This design was run with a modified .lib file in place of the original IHP SG13G2 PDK's. Gate delays, capacitances and power were changed (see the excerpt below), so these are not the results of the original IHP SG13G2. The PDK's .lef, .gds and wire RC files are unchanged.

--- config.mk ---
export PLATFORM = ihp-sg13g2
export DESIGN_NAME = bfp_scale_ctrl
export DESIGN_NICKNAME = d
export VERILOG_FILES = /design/src/rtl/bfp_scale_ctrl.sv
export SDC_FILE = /design/constraint.sdc
export NUM_CORES = 1
export LEC_CHECK = 0
export ABC_AREA = 1
export BUFFER_PORTS_ARGS = -buffer_cell sg13g2_buf_2
export CORE_MARGIN = 20
export CORE_UTILIZATION = 45
export CTS_CLUSTER_SIZE = 7
export DETAILED_ROUTE_END_ITERATION = 8
export HOLD_SLACK_MARGIN = 0.08
export LIB_FILES = /design/modified/sg13g2_stdcell_typ_1p20V_25C.lib
export PLACE_DENSITY_LB_ADDON = 0.25
export SYNTH_ARGS = -nofsm -noshare
export SYNTH_HDL_FRONTEND = slang
export SYNTH_SLANG_ARGS = --single-unit
--- constraint.sdc ---
create_clock -name clk -period 1 [get_ports clk]
set_input_delay 0 -clock clk [delete_from_list [all_inputs] [get_ports clk]]
set_output_delay 0 -clock clk [all_outputs]
set_load 0.005 [all_outputs]
--- src/rtl/bfp_scale_ctrl.sv ---
// Block-floating-point scaling controller: tracks per-stage minimum headroom and
// derives the next-stage right-shift and block exponent. Optional stat register: BFP_STAT_EN.
module bfp_scale_ctrl #(
    parameter int unsigned WIDTH     = 16,
    parameter int unsigned N_FFT     = 64,
    parameter int unsigned N_STAGE   = 6,
    parameter int unsigned GUARD     = 2,
    parameter int unsigned MAX_SHIFT = 2,
    parameter int unsigned EXP_W     = 5,
    localparam int unsigned CW       = $clog2(WIDTH) + 1,
    localparam int unsigned SW       = $clog2(MAX_SHIFT + 1)
) (
    input  logic             clk,
    input  logic             rst,
    input  logic             start,
    input  logic             s_valid,
    output logic             s_ready,
    input  logic [CW-1:0]    s_re_cnt,
    input  logic [CW-1:0]    s_im_cnt,
    output logic [SW-1:0]    shift_amt,
    output logic             shift_valid,
    output logic [EXP_W-1:0] blk_exp,
    output logic             exp_ovf,
    output logic             done,
    output logic             busy,
    output logic [CW-1:0]    stat_min_head
);

    localparam int unsigned SMP_W = $clog2(N_FFT);
    localparam int unsigned STG_W = (N_STAGE > 1) ? $clog2(N_STAGE) : 1;
    localparam int unsigned EXS_W = EXP_W + 1;
    localparam logic [CW-1:0]    HEAD_MAX = CW'(WIDTH - 1);
    localparam logic [EXP_W-1:0] EXP_MAX  = '1;

    typedef enum logic [1:0] {
        ST_IDLE,
        ST_SCAN,
        ST_DECIDE
    } state_t;

    state_t r_state;
    state_t w_state_nxt;

    logic [SMP_W-1:0] r_smp;
    logic [STG_W-1:0] r_stg;
    logic [CW-1:0]    r_min_head;
    logic [SW-1:0]    r_shift_amt;
    logic             r_shift_valid;
    logic [EXP_W-1:0] r_blk_exp;
    logic             r_exp_ovf;
    logic             r_done;

    logic             w_accept;
    logic             w_last_smp;
    logic             w_last_stg;
    logic [CW-1:0]    w_pair_min;
    logic [CW-1:0]    w_min_nxt;
    logic             w_below_guard;
    logic [CW-1:0]    w_deficit;
    logic [SW-1:0]    w_shift;
    logic [EXS_W-1:0] w_exp_sum;
    logic             w_exp_sat;

    assign s_ready    = (r_state == ST_SCAN);
    assign busy       = (r_state != ST_IDLE);
    assign w_accept   = s_valid && (r_state == ST_SCAN);
    assign w_last_smp = (r_smp == SMP_W'(N_FFT - 1));
    assign w_last_stg = (r_stg == STG_W'(N_STAGE - 1));

    assign w_pair_min = (s_re_cnt < s_im_cnt) ? s_re_cnt : s_im_cnt;
    assign w_min_nxt  = (w_pair_min < r_min_head) ? w_pair_min : r_min_head;

    // Shift needed to restore GUARD bits of headroom, clamped to MAX_SHIFT
    assign w_below_guard = (r_min_head < CW'(GUARD));
    assign w_deficit     = CW'(GUARD) - r_min_head;
    assign w_shift       = !w_below_guard                 ? '0 :
                           (w_deficit > CW'(MAX_SHIFT))   ? SW'(MAX_SHIFT) :
                                                            SW'(w_deficit);
    assign w_exp_sum     = {1'b0, r_blk_exp} + EXS_W'(w_shift);
    assign w_exp_sat     = (w_exp_sum > {1'b0, EXP_MAX});

    always_ff @(posedge clk) begin
        if (rst) begin
            r_state <= ST_IDLE;
        end else begin
            r_state <= w_state_nxt;
        end
    end

    always_comb begin
        w_state_nxt = r_state;
        case (r_state)
            ST_IDLE:   if (start) w_state_nxt = ST_SCAN;
            ST_SCAN:   if (w_accept && w_last_smp) w_state_nxt = ST_DECIDE;
            ST_DECIDE: w_state_nxt = w_last_stg ? ST_IDLE : ST_SCAN;
            default:   w_state_nxt = ST_IDLE;
        endcase
    end

    always_ff @(posedge clk) begin
        if (rst) begin
            r_smp         <= '0;
            r_stg         <= '0;
            r_min_head    <= HEAD_MAX;
            r_shift_amt   <= '0;
            r_shift_valid <= 1'b0;
            r_blk_exp     <= '0;
            r_exp_ovf     <= 1'b0;
            r_done        <= 1'b0;
        end else begin
            r_shift_valid <= 1'b0;
            r_done        <= 1'b0;
            case (r_state)
                ST_IDLE: begin
                    if (start) begin
                        r_smp      <= '0;
                        r_stg      <= '0;
                        r_min_head <= HEAD_MAX;
                        r_blk_exp  <= '0;
                        r_exp_ovf  <= 1'b0;
                    end
                end
                ST_SCAN: begin
                    if (w_accept) begin
                        r_min_head <= w_min_nxt;
                        r_smp      <= r_smp + SMP_W'(1);
                    end
                end
                ST_DECIDE: begin
                    r_shift_amt   <= w_shift;
                    r_shift_valid <= 1'b1;
                    r_blk_exp     <= w_exp_sat ? EXP_MAX : w_exp_sum[EXP_W-1:0];
                    if (w_exp_sat) r_exp_ovf <= 1'b1;
                    r_min_head    <= HEAD_MAX;
                    r_smp         <= '0;
                    if (w_last_stg) r_done <= 1'b1;
                    else            r_stg  <= r_stg + STG_W'(1);
                end
                default: ;
            endcase
        end
    end

    assign shift_amt   = r_shift_amt;
    assign shift_valid = r_shift_valid;
    assign blk_exp     = r_blk_exp;
    assign exp_ovf     = r_exp_ovf;
    assign done        = r_done;

`ifdef BFP_STAT_EN
    // Transform-wide minimum headroom, spanning all stages
    logic [CW-1:0] r_stat_min;

    always_ff @(posedge clk) begin
        if (rst) begin
            r_stat_min <= HEAD_MAX;
        end else if ((r_state == ST_IDLE) && start) begin
            r_stat_min <= HEAD_MAX;
        end else if (w_accept && (w_pair_min < r_stat_min)) begin
            r_stat_min <= w_pair_min;
        end
    end

    assign stat_min_head = r_stat_min;
`else
    assign stat_min_head = HEAD_MAX;
`endif

endmodule

--- ihp-sg13g2_excerpts/config.mk ---
# Some lines of ihp-sg13g2/config.mk
# A value set with ?= is a default, which the design's own settings replace.
export DONT_USE_CELLS += \
sg13g2_lgcp_1 \
sg13g2_sighold \
sg13g2_slgcp_1 \
sg13g2_dfrbp_2
export CORE_MARGIN ?= 17.5
export PLACE_DENSITY ?= 0.65
export MIN_ROUTING_LAYER    ?= Metal2
export MAX_ROUTING_LAYER    ?= Metal5
--- ihp-sg13g2_excerpts/tech.lef ---
# Some lines of ihp-sg13g2/lef/sg13g2_tech.lef
LAYER Metal1
  TYPE ROUTING ;
  DIRECTION HORIZONTAL ;
  PITCH 0.42 ;
  WIDTH 0.16 ;
END Metal1
LAYER Metal2
  TYPE ROUTING ;
  DIRECTION VERTICAL ;
  PITCH 0.48 ;
  WIDTH 0.20 ;
END Metal2
LAYER Metal3
  TYPE ROUTING ;
  DIRECTION HORIZONTAL ;
  PITCH 0.42 ;
  WIDTH 0.20 ;
END Metal3
LAYER Metal4
  TYPE ROUTING ;
  DIRECTION VERTICAL ;
  PITCH 0.48 ;
  WIDTH 0.20 ;
END Metal4
LAYER Metal5
  TYPE ROUTING ;
  DIRECTION HORIZONTAL ;
  PITCH 0.42 ;
  WIDTH 0.20 ;
END Metal5
# Some lines of ihp-sg13g2/lef/sg13g2_stdcell.lef
SITE CoreSite
  CLASS CORE ;
  SIZE 0.48 BY 3.78 ;
END CoreSite
--- ihp-sg13g2_excerpts/setRC.tcl ---
# Some lines of ihp-sg13g2/setRC.tcl
# Resistance in kohm and capacitance in pF, per um of wire. Final timing uses extracted values instead.
set_layer_rc -layer Metal2 -resistance 2.53519E-03 -capacitance 1.69121E-04
set_layer_rc -layer Metal3 -resistance 1.54329E-03 -capacitance 1.82832E-04
set_layer_rc -layer Metal4 -resistance 6.31424E-04 -capacitance 1.66454E-04
set_layer_rc -layer Metal5 -resistance 6.84051E-04 -capacitance 8.57431E-05
set_wire_rc -signal -resistance 2.07259E-03 -capacitance 1.73072E-04
set_wire_rc -clock -resistance 2.48603E-03 -capacitance 1.44812E-04
--- ihp-sg13g2_excerpts/modified/cells.lib ---
/* modified .lib: these are not the original PDK's values */
/* An excerpt, not the whole library; the values are the modified ones that the flow read. It holds,
   for a selection of cell families, the type with the most total area after synthesis of run 1. It
   also covers part of the worst setup path after synthesis of run 1. Delay tables are given for
   some arcs of that path, cut to the rows and columns near its slews and loads. Where several
   tables fit an arc's edges, the slowest sets its delay; tables that set no delay on this path are
   left out. Further tables are examples, with their first few index points only. Everything else is
   left out. */
/* /design/modified/sg13g2_stdcell_typ_1p20V_25C.lib (modified) */
library (sg13g2_stdcell_typ_1p20V_25C) {
  delay_model : table_lookup;
  capacitive_load_unit (1,pf);
  leakage_power_unit : "1pW";
  time_unit : "1ns";
  voltage_unit : "1V";
  input_threshold_pct_fall : 50;
  input_threshold_pct_rise : 50;
  nom_voltage : 1.2;
  output_threshold_pct_fall : 50;
  output_threshold_pct_rise : 50;
  slew_lower_threshold_pct_fall : 20;
  slew_lower_threshold_pct_rise : 20;
  slew_upper_threshold_pct_fall : 80;
  slew_upper_threshold_pct_rise : 80;
  power_lut_template (POWER_7x7ds1) {
    variable_1 : input_transition_time;
    variable_2 : total_output_net_capacitance;
  }
  lu_table_template (TIMING_DELAY_7x7ds1) {
    variable_1 : input_net_transition;
    variable_2 : total_output_net_capacitance;
  }
  power_lut_template (passive_POWER_7x1ds1) {
    variable_1 : input_transition_time;
  }
  cell (sg13g2_a21oi_1) {
    area : 9.072;
    cell_leakage_power : 81.2787;
    pin (Y) {
      direction : "output";
      function : "!((A1*A2)+B1)";
      timing () {
        related_pin : "B1";
        timing_sense : negative_unate;
        timing_type : combinational;
        when : "(A1 * !A2)";
        cell_rise (TIMING_DELAY_7x7ds1) {
          index_1 ("0.0186, 0.0966");
          index_2 ("0.001, 0.0234, 0.039");
          values ( \
            "0.0309763, 0.124517, 0.187922", \
            "0.0500319, 0.149183, 0.212761" \
          );
        }
      }
      internal_power () {
        related_pin : "B1";
        rise_power (POWER_7x7ds1) {
          index_1 ("0.0186, 0.0966");
          index_2 ("0.001, 0.0234, 0.039");
          values ( \
            "0.00255754, 0.00306783, 0.00302076", \
            "0.00248975, 0.00278401, 0.00283879" \
          );
        }
      }
    }
    pin (A1) {
      direction : "input";
      capacitance : 0.00319476;
    }
    pin (A2) {
      direction : "input";
      capacitance : 0.00323246;
    }
    pin (B1) {
      direction : "input";
      capacitance : 0.00305099;
    }
  }
  cell (sg13g2_and2_1) {
    area : 9.072;
    cell_leakage_power : 115.592;
    pin (X) {
      direction : "output";
      function : "(A*B)";
      timing () {
        related_pin : "A";
        timing_sense : positive_unate;
        timing_type : combinational;
        cell_rise (TIMING_DELAY_7x7ds1) {
          index_1 ("0.0186, 0.0966");
          index_2 ("0.001, 0.0234");
          values ( \
            "0.0411044, 0.0837508", \
            "0.0610621, 0.104312" \
          );
        }
      }
    }
    pin (A) {
      direction : "input";
      capacitance : 0.00244086;
    }
    pin (B) {
      direction : "input";
      capacitance : 0.00243468;
    }
  }
  cell (sg13g2_buf_1) {
    area : 7.2576;
    cell_leakage_power : 90.4599;
    pin (X) {
      direction : "output";
      function : "A";
      timing () {
        related_pin : "A";
        timing_sense : positive_unate;
        timing_type : combinational;
        cell_rise (TIMING_DELAY_7x7ds1) {
          index_1 ("0.0186, 0.0966");
          index_2 ("0.001, 0.0234");
          values ( \
            "0.0437368, 0.101477", \
            "0.0730174, 0.131321" \
          );
        }
      }
    }
    pin (A) {
      direction : "input";
      capacitance : 0.00174281;
    }
  }
  cell (sg13g2_dfrbpq_1) {
    area : 48.9888;
    cell_leakage_power : 321.625;
    pin (Q) {
      direction : "output";
      function : "IQ";
      timing () {
        related_pin : "CLK";
        timing_sense : non_unate;
        timing_type : rising_edge;
        cell_fall (TIMING_DELAY_7x7ds1) {
          index_1 ("0.0186, 0.0966, 0.174");
          index_2 ("0.001, 0.0234, 0.039");
          values ( \
            "0.115714, 0.156838, 0.182798", \
            "0.143921, 0.18514, 0.211202", \
            "0.162883, 0.20408, 0.230114" \
          );
        }
      }
    }
    pin (CLK) {
      direction : "input";
      capacitance : 0.00221574;
      internal_power () {
        rise_power (passive_POWER_7x1ds1) {
          index_1 ("0.0186, 0.0966");
          values ( \
            "0.0138085, 0.0133256" \
          );
        }
      }
    }
    pin (D) {
      direction : "input";
      capacitance : 0.0011357;
    }
    pin (RESET_B) {
      direction : "input";
      capacitance : 0.00406933;
    }
    ff (IQ,IQN) {
      clear : "RESET_B'";
      clocked_on : "CLK";
      next_state : "D";
    }
  }
  cell (sg13g2_inv_1) {
    area : 5.4432;
    cell_leakage_power : 39.062;
    pin (Y) {
      direction : "output";
      function : "!(A)";
    }
    pin (A) {
      direction : "input";
      capacitance : 0.00263805;
    }
  }
  cell (sg13g2_inv_2) {
    area : 7.2576;
    pin (Y) {
      direction : "output";
      function : "!(A)";
      timing () {
        related_pin : "A";
        timing_sense : negative_unate;
        timing_type : combinational;
        cell_rise (TIMING_DELAY_7x7ds1) {
          index_1 ("0.0186, 0.0966");
          index_2 ("0.001, 0.0468");
          values ( \
            "0.0180606, 0.0851451", \
            "0.0340001, 0.127983" \
          );
        }
      }
    }
    pin (A) {
      direction : "input";
      capacitance : 0.00522089;
    }
  }
  cell (sg13g2_nand2_1) {
    area : 7.2576;
    cell_leakage_power : 38.9979;
    pin (Y) {
      direction : "output";
      function : "!(A*B)";
      internal_power () {
        related_pin : "B";
        rise_power (POWER_7x7ds1) {
          index_1 ("0.0186, 0.0966, 0.174");
          index_2 ("0.001, 0.0234");
          values ( \
            "0.00289641, 0.00311548", \
            "0.00266989, 0.00291335", \
            "0.00284264, 0.00282178" \
          );
        }
      }
    }
    pin (A) {
      direction : "input";
      capacitance : 0.00279935;
    }
    pin (B) {
      direction : "input";
      capacitance : 0.00288878;
    }
  }
  cell (sg13g2_nand3_1) {
    area : 9.072;
    pin (Y) {
      direction : "output";
      function : "!(A*B*C)";
      timing () {
        related_pin : "A";
        timing_sense : negative_unate;
        timing_type : combinational;
        cell_rise (TIMING_DELAY_7x7ds1) {
          index_1 ("0.0186, 0.0966");
          index_2 ("0.001, 0.0234");
          values ( \
            "0.0184454, 0.0643588", \
            "0.0354918, 0.095305" \
          );
        }
        cell_fall (TIMING_DELAY_7x7ds1) {
          index_1 ("0.0186, 0.0966, 0.174");
          index_2 ("0.001, 0.0234");
          values ( \
            "0.0316293, 0.129775", \
            "0.0499828, 0.156298", \
            "0.0616559, 0.181677" \
          );
        }
      }
    }
    pin (A) {
      direction : "input";
      capacitance : 0.00279338;
    }
    pin (B) {
      direction : "input";
      capacitance : 0.00291921;
    }
    pin (C) {
      direction : "input";
      capacitance : 0.00288979;
    }
  }
  cell (sg13g2_nor2_2) {
    area : 10.8864;
    cell_leakage_power : 104.492;
    pin (Y) {
      direction : "output";
      function : "!(A+B)";
      timing () {
        related_pin : "A";
        timing_sense : negative_unate;
        timing_type : combinational;
        cell_rise (TIMING_DELAY_7x7ds1) {
          index_1 ("0.0186, 0.0966");
          index_2 ("0.001, 0.0234, 0.039");
          values ( \
            "0.0386067, 0.104079, 0.148529", \
            "0.0614735, 0.13416, 0.17939" \
          );
        }
      }
    }
    pin (A) {
      direction : "input";
      capacitance : 0.00568725;
    }
    pin (B) {
      direction : "input";
      capacitance : 0.00549223;
    }
  }
  cell (sg13g2_o21ai_1) {
    area : 9.072;
    cell_leakage_power : 64.5864;
    pin (Y) {
      direction : "output";
      function : "!((A1+A2)*B1)";
      timing () {
        related_pin : "A2";
        timing_sense : negative_unate;
        timing_type : combinational;
        cell_fall (TIMING_DELAY_7x7ds1) {
          index_1 ("0.0186, 0.0966");
          index_2 ("0.001, 0.0234");
          values ( \
            "0.0440411, 0.149714", \
            "0.0700735, 0.18899" \
          );
        }
      }
    }
    pin (A1) {
      direction : "input";
      capacitance : 0.0034727;
    }
    pin (A2) {
      direction : "input";
      capacitance : 0.00344082;
    }
    pin (B1) {
      direction : "input";
      capacitance : 0.00330592;
    }
  }
  cell (sg13g2_tiehi) {
    area : 7.2576;
    cell_leakage_power : 38.9043;
    pin (L_HI) {
      direction : "output";
      function : "1";
    }
  }
}
# results with the modified .lib
* Cells and area after synthesis of run 1, for the excerpt's cell types
Instances and area:
- dfrbpq_1 | number 26, total area 1273.7 sq um
- nand2_1 | number 32, total area 232.2 sq um
- nand3_1 | number 23, total area 208.7 sq um
- a21oi_1 | number 22, total area 199.6 sq um
- inv_1 | number 24, total area 130.6 sq um
- o21ai_1 | number 12, total area 108.9 sq um
- inv_2 | number 13, total area 94.3 sq um
- nor2_2 | number 6, total area 65.3 sq um
- buf_1 | number 7, total area 50.8 sq um
- and2_1 | number 4, total area 36.3 sq um
- tiehi | number 1, total area 7.3 sq um
- other types (13) | number 49, total area 531.6 sq um
- total | number 219, total area 2939.3 sq um

* Cell delays on the worst setup path before layout of run 1
Ideal clock, no wire load.
Start of the path: path kind register -> register, clock arrival at the launching flip-flop 0.0000 ns
Arcs:
- dfrbpq_1 | pins CLK->Q, transitions rise->fall, slew at the input 0.0000 ns, fanout 4, load 0.0139 pF, arc delay 0.1326 ns, output arrival 0.1326 ns
- nor2_2 | pins A->Y, transitions fall->rise, slew at the input 0.0385 ns, fanout 1, load 0.0028 pF, arc delay 0.0500 ns, output arrival 0.1826 ns
- nand3_1 | pins A->Y, transitions rise->fall, slew at the input 0.0331 ns, fanout 3, load 0.0079 pF, arc delay 0.0658 ns, output arrival 0.2483 ns
- a21oi_1 | pins B1->Y, transitions fall->rise, slew at the input 0.0652 ns, fanout 1, load 0.0053 pF, arc delay 0.0610 ns, output arrival 0.3093 ns
- inv_2 | pins A->Y, transitions rise->fall, slew at the input 0.0543 ns, fanout 2, load 0.0081 pF, arc delay 0.0359 ns, output arrival 0.3452 ns
- nor2_2 | pins B->Y, transitions fall->rise, slew at the input 0.0250 ns, fanout 2, load 0.0082 pF, arc delay 0.0539 ns, output arrival 0.3991 ns
- nand2_2 | pins A->Y, transitions rise->fall, slew at the input 0.0518 ns, fanout 2, load 0.0084 pF, arc delay 0.0390 ns, output arrival 0.4382 ns
- inv_2 | pins A->Y, transitions fall->rise, slew at the input 0.0309 ns, fanout 3, load 0.0112 pF, arc delay 0.0365 ns, output arrival 0.4747 ns
- nand2_2 | pins A->Y, transitions rise->fall, slew at the input 0.0326 ns, fanout 2, load 0.0086 pF, arc delay 0.0352 ns, output arrival 0.5098 ns
- nor2_2 | pins B->Y, transitions fall->rise, slew at the input 0.0298 ns, fanout 5, load 0.0158 pF, arc delay 0.0789 ns, output arrival 0.5887 ns
- o21ai_1 | pins A2->Y, transitions rise->fall, slew at the input 0.0822 ns, fanout 1, load 0.0028 pF, arc delay 0.0744 ns, output arrival 0.6631 ns
- nand3_1 | pins A->Y, transitions fall->rise, slew at the input 0.0524 ns, fanout 1, load 0.0028 pF, arc delay 0.0301 ns, output arrival 0.6932 ns
- nand2_1 | pins A->Y, transitions rise->fall, slew at the input 0.0234 ns, fanout 1, load 0.0011 pF, arc delay 0.0232 ns, output arrival 0.7164 ns
End of the path: arrival 0.7164 ns, required time 0.9131 ns, slack 0.1967 ns

# results with the modified .lib
==> results of run 1 <==
worst paths after layout:
check                              startpoint             to  slack, ns  cells past startpoint
worst max register to register  r_min_head[1]     blk_exp[2]       0.08                     11
worst min-delay path              s_re_cnt[1]  r_min_head[1]       0.09                      5
worst min register to register        exp_ovf        exp_ovf       0.22                      2
worst max-delay path            r_min_head[1]     blk_exp[2]       0.08                     11
critical path, cell delays in order, from the launching register on:
cell and delay (ns):
dfrbpq_1 0.16, nor2_2 0.05, nand3_1 0.07, a21oi_1 0.07, inv_2 0.04, nor2_2 0.06, nand2_2 0.04, inv_2 0.04
nand2_2 0.04, nor2_2 0.11, a21oi_1 0.04, o21ai_1 0.09
metal layers:
| metal | vias to the layer above | global-route usage [%] | part of all wire, % |
|---|---|---|---|
| Metal3 | 6 | 7.51 | 41 |
| Metal4 | 0 | 0 | 0.82 |
| Metal1 | 828 | - | - |
| Metal5 | - | 0 | 0 |
| Metal2 | 589 | 12.8 | 58 |
sequential cells by signal (all words and copies together), names as in the netlist:
signal	count
r_min_head	5
exp_ovf	1
shift_amt	2
done	1
shift_valid	1
blk_exp	5
r_stg	3
r_smp	6
r_state	2
what timing repair did:
item | in CTS | in global routing
endpoints found under the setup margin | 0 | 10
setup buffers | 0 | 5
endpoints found under the hold margin | 7 | 0
resized for setup | 0 | 1
hold buffers | 3 | 0
cell usage after synthesis (all sizes together):
library cell	number
nand4	7
o21ai	12
and2	4
tiehi	1
dfrbpq	26
nand2	45
nor2	12
tielo	1
a22oi	1
a21oi	25
nand3	23
inv	39
a21o	3
nor3	7
nand2b	2
nor2b	1
buf	9
nor4	1
report_power, final:
| part | internal, mW | switching, mW | total, mW |
|---|---|---|---|
| clock | 0.336 | 0.196 | 0.532 |
| sequential | 1.80 | 0.0218 | 1.82 |
| combinational | 0.175 | 0.181 | 0.356 |
metrics by stage:
step,total power [mW],setup WS (ns),utilization (%),area [um2]
floorplan,2.09,0.197,-,3150
global placement,2.16,0.0944,54.7,3340
detailed placement,2.16,0.0728,54.7,3340
CTS,2.71,0.0554,56.9,3470
global route,2.80,0.00775,57.6,3510
finish,2.71,0.0843,57.6,3510
layout make-up:
| class | count | area, um2 | share of cell area, % |
|---|---|---|---|
| Multi-Input combinational cell | 143 | 1310 | 37.3 |
| Sequential cell | 26 | 1270 | 36.3 |
| Inverter | 39 | 247 | 7.02 |
| Timing Repair Buffer | 41 | 374 | 10.6 |
| Clock buffer | 5 | 72.6 | 2.07 |
| Tie cell | 31 | 225 | 6.40 |
| Clock inverter | 2 | 10.9 | 0.310 |
cell families (layout without fill, tap and decap cells):
| kind of cell | Yosys count | after routing |
|---|---|---|
| flip-flops | 26 | 26 |
| AO/OA/AOI/OAI | 41 | 41 |
| other | 2 | 31 |
| buffers and inverters | 48 | 87 |
| AND/OR/NAND/NOR | 102 | 102 |
==> results.json, run 1 <==
{
  "grt-ovfl-total": 0,
  "drive_above_1_share_pct": 24.4,
  "dpl.hpwl_um": 3940,
  "num_vias": 1423,
  "cp-start-kind": "flop",
  "wl_metal4_um": 40,
  "yosysTopAreaCell": "dfrbpq_1",
  "min_period_over_period_pct": 91.6,
  "io-pin-count": 31,
  "final_common_cell": "nand2_1",
  "yosysSeqAreaShare_pct": 43.3,
  "synthMuxAreaShare_pct": 0,
  "antenna_left": 0,
  "powerDensity_nw_per_um2": 770,
  "first_pass_iters": 4,
  "fillCellCount": 363,
  "critPathRequiredTime_ns": 1.06,
  "diodes": 0,
  "status": "finished, final reports clean",
  "postSynthAreaPerCell_um2": 13.4,
  "routabilityCongestion": 0.483,
  "cts_buffers": 5,
  "synth_compound_area_share_pct": 13.6,
  "final_cells": 287,
  "final_cell_mix": "32 x nand2_1, 30 x tiehi, 27 x buf_2, 26 x inv_1, 26 x dfrbpq_1",
  "whs_ns": 0.0931,
  "hold_class": "input port to flop",
  "die-width_um": 121,
  "clk_latency_ns": 0.16,
  "synthSimpleGateAreaFrac_pct": 30.8,
  "initial_utilization_pct": 48.2,
  "period_minus_slack_ns": 0.916,
  "synth_comb_area_leader": "simple AND/OR/NAND/NOR gates",
  "clock-root-buffer": "buf_4",
  "grt_pass1_vias": 1484,
  "synth_top_area_share_pct": 43.3,
  "path_class": "flop to flop",
  "place_inst": 272,
  "io_buffers": 25,
  "fmax_mhz": 1090,
  "timing.setup.tns_ns": 0,
  "ys_ff_latch": 26,
  "hold_viol_final": 0,
  "wl_metal3_um": 2000,
  "leakage_nw": 115,
  "wirelength_um": 4880,
  "setup_viol": 0,
  "cp_max_fo": 5,
  "cts_sinks": 26,
  "fp.dieH_um": 121,
  "final.setup_skew_ns": 0.00467,
  "synthCells": 219,
  "synthesis.area_um2": 2940,
  "dieArea_um2": 14600,
  "tightest_slew_ns": 0.172,
  "yosysWarnings": 1,
  "synth_area_leaders": "dfrbpq_1 43%, nand2_1 7.9%, nand3_1 7.1%, a21oi_1 6.8%, nand2_2 4.8%",
  "grt_usage_pct": 4.92,
  "grt_pass1_wl_um": 8250,
  "core_um2": 6100,
  "wl_metal2_um": 2840,
  "peakVddDrop_mv": 7.92,
  "wl_per_cell_um": 17.0,
  "relSlewSlack_pct": 93.1,
  "drt_iter0_drc": 51,
  "tritoncts": "built",
  "ys_types": 24,
  "worstPathArrival_ns": 0.98,
  "antenna_found_initial": 0,
  "cp-end-kind": "flop",
  "clk_path_buf_depth": 2,
  "drv_fanout": 0,
  "rows": 20,
  "cts.clk_slew.worst_paths_ns": 0.04,
  "viasPerCell": 4.96,
  "drc": 0,
  "rsz0062_at_grt": "no",
  "fin_nets": 301,
  "area_growth_pct": 19.5,
  "slew_violations": 0,
  "h-tree-depth": 2,
  "synth_xor_area_share_pct": 0,
  "grt_max_degree": 9,
  "cap_violations": 0,
  "tapCellCount": 0
}
No activity file was read; power rests on OpenSTA's default activity.
==> inputs of run 2 (changes only) <==
- ABC_AREA: 1 -> unset
# results with the modified .lib
==> results.json, run 2 <==
{
  "crit_start": "start",
  "slew_violations": 0,
  "cp-start-kind": "input port",
  "cap_violations": 0,
  "synth_common_cells": "30 x nor2_1, 26 x dfrbpq_1, 21 x o21ai_1",
  "tightest_slew_ns": 0.155,
  "relSlewSlack_pct": 93.8,
  "cts.clk_slew.worst_paths_ns": 0.04,
  "rows": 21,
  "final_common_cell": "tiehi",
  "drive_above_1_share_pct": 12.3,
  "viasPerCell": 5.56,
  "io-pin-count": 31,
  "ys_types": 28,
  "drt_iter0_drc": 103,
  "pre_cts_ws_ns": -0.0655,
  "tritoncts": "built",
  "yosysWarnings": 1,
  "fp.dieH_um": 125,
  "cts_buffers": 5,
  "ys_ff_latch": 26,
  "area_growth_pct": 22.2,
  "path_class": "input port to flop",
  "synth_top_flop_cell": "dfrbpq_1",
  "clk_latency_ns": 0.16,
  "synth_top_area_share_pct": 38.9,
  "yosysTopAreaCell": "dfrbpq_1",
  "period_minus_slack_ns": 0.956,
  "synthesis.area_um2": 3280,
  "core_um2": 6740,
  "fin_nets": 338,
  "yosysSeqAreaShare_pct": 38.9,
  "cp_max_fo": 4,
  "cpMostUsedCell": "buf_2",
  "setup_viol": 0,
  "powerDensity_nw_per_um2": 664,
  "synthCells": 244,
  "fillCellCount": 393,
  "crit_buf_inv": 4,
  "diodes": 0,
  "drc": 0,
  "antenna_found_initial": 0,
  "critPathRequiredTime_ns": 1.06,
  "hold_class": "input port to flop",
  "min_period_over_period_pct": 95.6,
  "hold_path_depth": 4,
  "synth_area_leaders": "dfrbpq_1 39%, nor2_1 6.6%, o21ai_1 5.8%, a21oi_1 4.4%, nand2b_1 4.4%",
  "routabilityCongestion": 0.493,
  "fin_util_pct": 59.4,
  "final.setup_skew_ns": 0.00308,
  "leakage_nw": 123,
  "antenna_left": 0,
  "h-tree-depth": 2,
  "tapCellCount": 0,
  "clock-root-buffer": "buf_4",
  "dieArea_um2": 15700,
  "status": "finished, final reports clean",
  "top_register": "r_smp",
  "grt_usage_pct": 5.48,
  "yosysMostFrequentCell": "nor2_1",
  "cp_top_family": "buffers and inverters",
  "wirelength_um": 6260,
  "cts_sinks": 26,
  "dpl.hpwl_um": 4980,
  "postSynthAreaPerCell_um2": 13.4,
  "r2r-start": "r_min_head[1]",
  "holdPathEnd": "r_min_head[0]",
  "first_pass_iters": 4,
  "grt_pass1_wl_um": 10100,
  "die-width_um": 125,
  "slowest_stage": "dlygate4sd3_1",
  "drv_fanout": 0,
  "clk_path_buf_depth": 2,
  "num_vias": 1802,
  "worst-r2r-setup-slack_ns": 0.05,
  "fmax_mhz": 1050,
  "hold_viol_final": 0,
  "initial_utilization_pct": 48.6,
  "final_cell_mix": "30 x tiehi, 29 x nor2_1, 28 x buf_2, 28 x buf_1, 26 x dfrbpq_1",
  "grt-ovfl-total": 0,
  "hp-start": "s_re_cnt[0]",
  "peakVddDrop_mv": 11.8,
  "ff2ff_path_depth": 8,
  "largest_reg_flops": 6,
  "crit_path_max_incr_delay_ns": 0.31,
  "grt_pass1_vias": 1785,
  "cp-end-kind": "flop",
  "reg2reg_to": "r_min_head[0]",
  "worstPathArrival_ns": 1.02,
  "grt_max_degree": 9,
  "cp_cell_sequence": "dlygate4sd3_1, buf_2, nor2_2, o21ai_1, buf_2, nand3_1, mux2_1, o21ai_1, buf_2, a221oi_1",
  "fin_ws_ns": 0.0443,
  "io_buffers": 25,
  "wl_per_cell_um": 19.3
}
==> run 2: stage by stage <==
| step | total power, mW | cell area, um2 | hold WS, ns | instances | TNS (ns) |
|---|---|---|---|---|---|
| 6_report | 2.66 | 4010 | 0.110 | 324 | 0 |
| 5_1_grt | 2.75 | 4010 | 0.119 | 324 | -0.0684 |
| 4_1_cts | 2.66 | 3940 | 0.105 | 322 | 0 |
| 3_5_place_dp | 2.12 | 3810 | 0.167 | 312 | -0.182 |
| 3_3_place_gp | 2.11 | 3810 | 0.157 | 312 | 0 |
| 2_1_floorplan | 2.02 | 3490 | 0.116 | 273 | 0 |
==> run 2: worst max path at each step <==
stage / endpoint / slack, ns / depth (start not counted)
finish: r_min_head[0] / 0.04 / 10
global route: r_min_head[0] / -0.03 / 7
CTS: r_min_head[0] / 0.009 / 9
detailed placement: r_min_head[0] / -0.07 / 9
global placement: r_min_head[2] / 0.001 / 9
floorplan: r_min_head[0] / 0.09 / 7
==> run 2: logic make-up after synthesis <==
logic type / synth area share, %
flip-flops: 38.9
AND/OR/NAND/NOR: 33.5
AO/OA/AOI/OAI: 16.9
other: 0.443
multiplexers: 3.87
buffers and inverters: 6.42
==> run 2: tightest hold or removal path: stages <==
cell	delay, ns
buf_2	0.06
mux2_1	0.07
nor4_1	0.03
a221oi_1	0.06
==> run 2: report_power, final <==
part           switching [mW]  internal [mW]  total [mW]
Sequential             0.0136           1.76        1.77
Combinational           0.160          0.199       0.360
Clock                   0.193          0.336       0.529
Total                   0.367           2.29        2.66
==> run 2: final cells by class <==
cell class	count	area, um2	area share [%]
Timing Repair Buffer	59	506	12.6
Clock inverter	2	10.9	0.272
Clock buffer	5	72.6	1.81
Sequential cell	26	1270	31.8
Tie cell	31	225	5.61
Multi-Input combinational cell	184	1830	45.6
Inverter	17	92.5	2.31
==> run 2: per-layer routing <==
metal,share of wire [%],GRT usage (%),wire (um),up-vias
Metal3,41,8.25,2540,55
Metal2,55,14.5,3420,749
Metal5,0.26,0,16,-
Metal1,-,-,-,994
Metal4,4.4,0,278,4
==> run 2: timing repair <==
action                     CTS  global route
hold endpoints to repair     6             0
setup buffers                0             2
resized for setup            0             7
setup endpoints to repair    0             6
hold buffers                 3             0
==> inputs of run 3 (changes only) <==
- BUFFER_PORTS_ARGS: -buffer_cell sg13g2_buf_2 -> -buffer_cell sg13g2_buf_1
# results with the modified .lib
==> results.json, run 3 (synthesis results as in run 2) <==
{
  "status": "finished, final reports clean",
  "crit_buf_inv": 4,
  "hp-start": "start",
  "top_register": "r_smp",
  "rows": 21,
  "hold_class": "input port to flop",
  "grt_usage_pct": 5.72,
  "tapCellCount": 0,
  "cap_violations": 0,
  "dieArea_um2": 15700,
  "antenna_found_initial": 0,
  "h-tree-depth": 2,
  "final.setup_skew_ns": 0.000545,
  "io-pin-count": 31,
  "viasPerCell": 5.55,
  "switchingPower_uw": 371,
  "powerDensity_nw_per_um2": 670,
  "grt_pass1_vias": 1831,
  "ff2ff_path_depth": 7,
  "worst-r2r-setup-slack_ns": 0.08,
  "fin_nets": 341,
  "tritoncts": "built",
  "cp-start-kind": "input port",
  "die-width_um": 125,
  "io_buffers": 25,
  "cts_buffers": 5,
  "drc": 0,
  "p_clk_share_pct": 19.9,
  "initial_utilization_pct": 48.6,
  "crit_start": "s_valid",
  "routabilityCongestion": 0.493,
  "hold_path_depth": 4,
  "cp_cell_sequence": "dlygate4sd3_1, buf_1, nand3b_1, o21ai_1, buf_2, nand3_1, mux2_1, o21ai_1, buf_2, a221oi_1",
  "critPathRequiredTime_ns": 1.07,
  "grt_max_degree": 9,
  "cp_top_family": "buffers and inverters",
  "drt_iter0_drc": 110,
  "r2r-start": "r_min_head[1]",
  "period_minus_slack_ns": 0.920,
  "wl_per_cell_um": 19.3,
  "swShare_pct": 13.9,
  "timing.setup.tns_ns": 0,
  "slowest_stage": "dlygate4sd3_1",
  "fmax_mhz": 1090,
  "clk_latency_ns": 0.16,
  "num_vias": 1814,
  "area_growth_pct": 21.3,
  "setup_viol": 0,
  "slew_violations": 0,
  "fin_ws_ns": 0.0796,
  "cp_max_fo": 5,
  "pre_cts_ws_ns": -0.101,
  "peakVddDrop_mv": 6.89,
  "grt_pass1_wl_um": 10500,
  "drive_above_1_share_pct": 5.20,
  "p_int_mw": 2.29,
  "p_seq_share_pct": 66.6,
  "holdPathEnd": "r_state[0]",
  "final_common_cell": "buf_1",
  "tightest_slew_ns": 0.210,
  "place_inst": 313,
  "core_um2": 6740,
  "fin_util_pct": 59.0,
  "largest_reg_flops": 6,
  "worstPathArrival_ns": 0.99,
  "power_mw": 2.66,
  "cts_sinks": 26,
  "combPwrFrac_pct": 13.5,
  "first_pass_iters": 4,
  "reg2reg_to": "exp_ovf",
  "relSlewSlack_pct": 91.6,
  "final_cell_mix": "54 x buf_1, 30 x nor2_1, 30 x tiehi, 24 x dfrbpq_1, 21 x o21ai_1",
  "diodes": 0,
  "final_cells": 327,
  "drv_fanout": 0,
  "grt-ovfl-total": 0,
  "min_period_over_period_pct": 92.0,
  "wirelength_um": 6320,
  "clk_path_buf_depth": 2,
  "dpl.hpwl_um": 4940,
  "cp-end-kind": "flop",
  "leakage_nw": 126,
  "hold_viol_final": 0,
  "clock-root-buffer": "buf_4",
  "fp.dieH_um": 125,
  "path_class": "input port to flop",
  "cts.clk_slew.worst_paths_ns": 0.04,
  "antenna_left": 0,
  "crit_path_max_incr_delay_ns": 0.30
}
==> run 3: how the worst max path moves through the flow <==
stage / slack [ns] / cells after the start / end
2_1_floorplan: 0.09 / 7 / r_min_head[0]
3_5_place_dp: -0.10 / 9 / r_min_head[3]
4_1_cts: 0.02 / 6 / r_min_head[0]
5_1_grt: -0.02 / 8 / r_min_head[0]
6_report: 0.08 / 10 / r_min_head[0]
3_3_place_gp: -0.06 / 9 / r_min_head[3]
==> run 3: final cells by class <==
type / count / area, um2
tie: 31 / 225
timing repair buffer: 62 / 486
inverter: 17 / 92.5
clock inverter: 2 / 10.9
multi-input combinational: 184 / 1810
fill: 379 / 2770
sequential: 26 / 1280
clock buffer: 5 / 72.6
==> run 3: power by group through the flow <==
stage / registers (mW) / logic [mW] / clock network, mW
2_1_floorplan: 1.79 / 0.231 / 0
6_report: 1.77 / 0.359 / 0.531
4_1_cts: 1.77 / 0.332 / 0.551
3_3_place_gp: 1.79 / 0.314 / 0
3_5_place_dp: 1.79 / 0.318 / 0
5_1_grt: 1.77 / 0.396 / 0.582
==> run 3: metal layers <==
metal	up-vias	track usage, %	share of wire [%]	wire [um]
Metal1	995	-	-	-
Metal2	779	15.0	55	3480
Metal3	40	8.70	42	2650
Metal4	0	0	2.9	184
Metal5	-	0	0	0
==> run 3: repair_timing <==
action	4_1_cts	5_1_grt
endpoints found under the setup margin	0	7
hold endpoints to repair	5	0
hold buffers	3	0
setup buffers	0	4
resized for setup	0	9
==> run 3: worst reg2reg max path, delay by kind of cell (launching register included) <==
kind	cells	stage delay, ns
AND/OR/NAND/NOR	5	0.49
AO/OA/AOI/OAI	2	0.17
flip-flops	1	0.17
==> run 3: through the flow <==
step,hold slack [ns],cell area [um2]
5_1_grt,0.109,3980
3_5_place_dp,0.143,3770
4_1_cts,0.0967,3900
2_1_floorplan,0.116,3490
6_report,0.102,3980
3_3_place_gp,0.137,3770
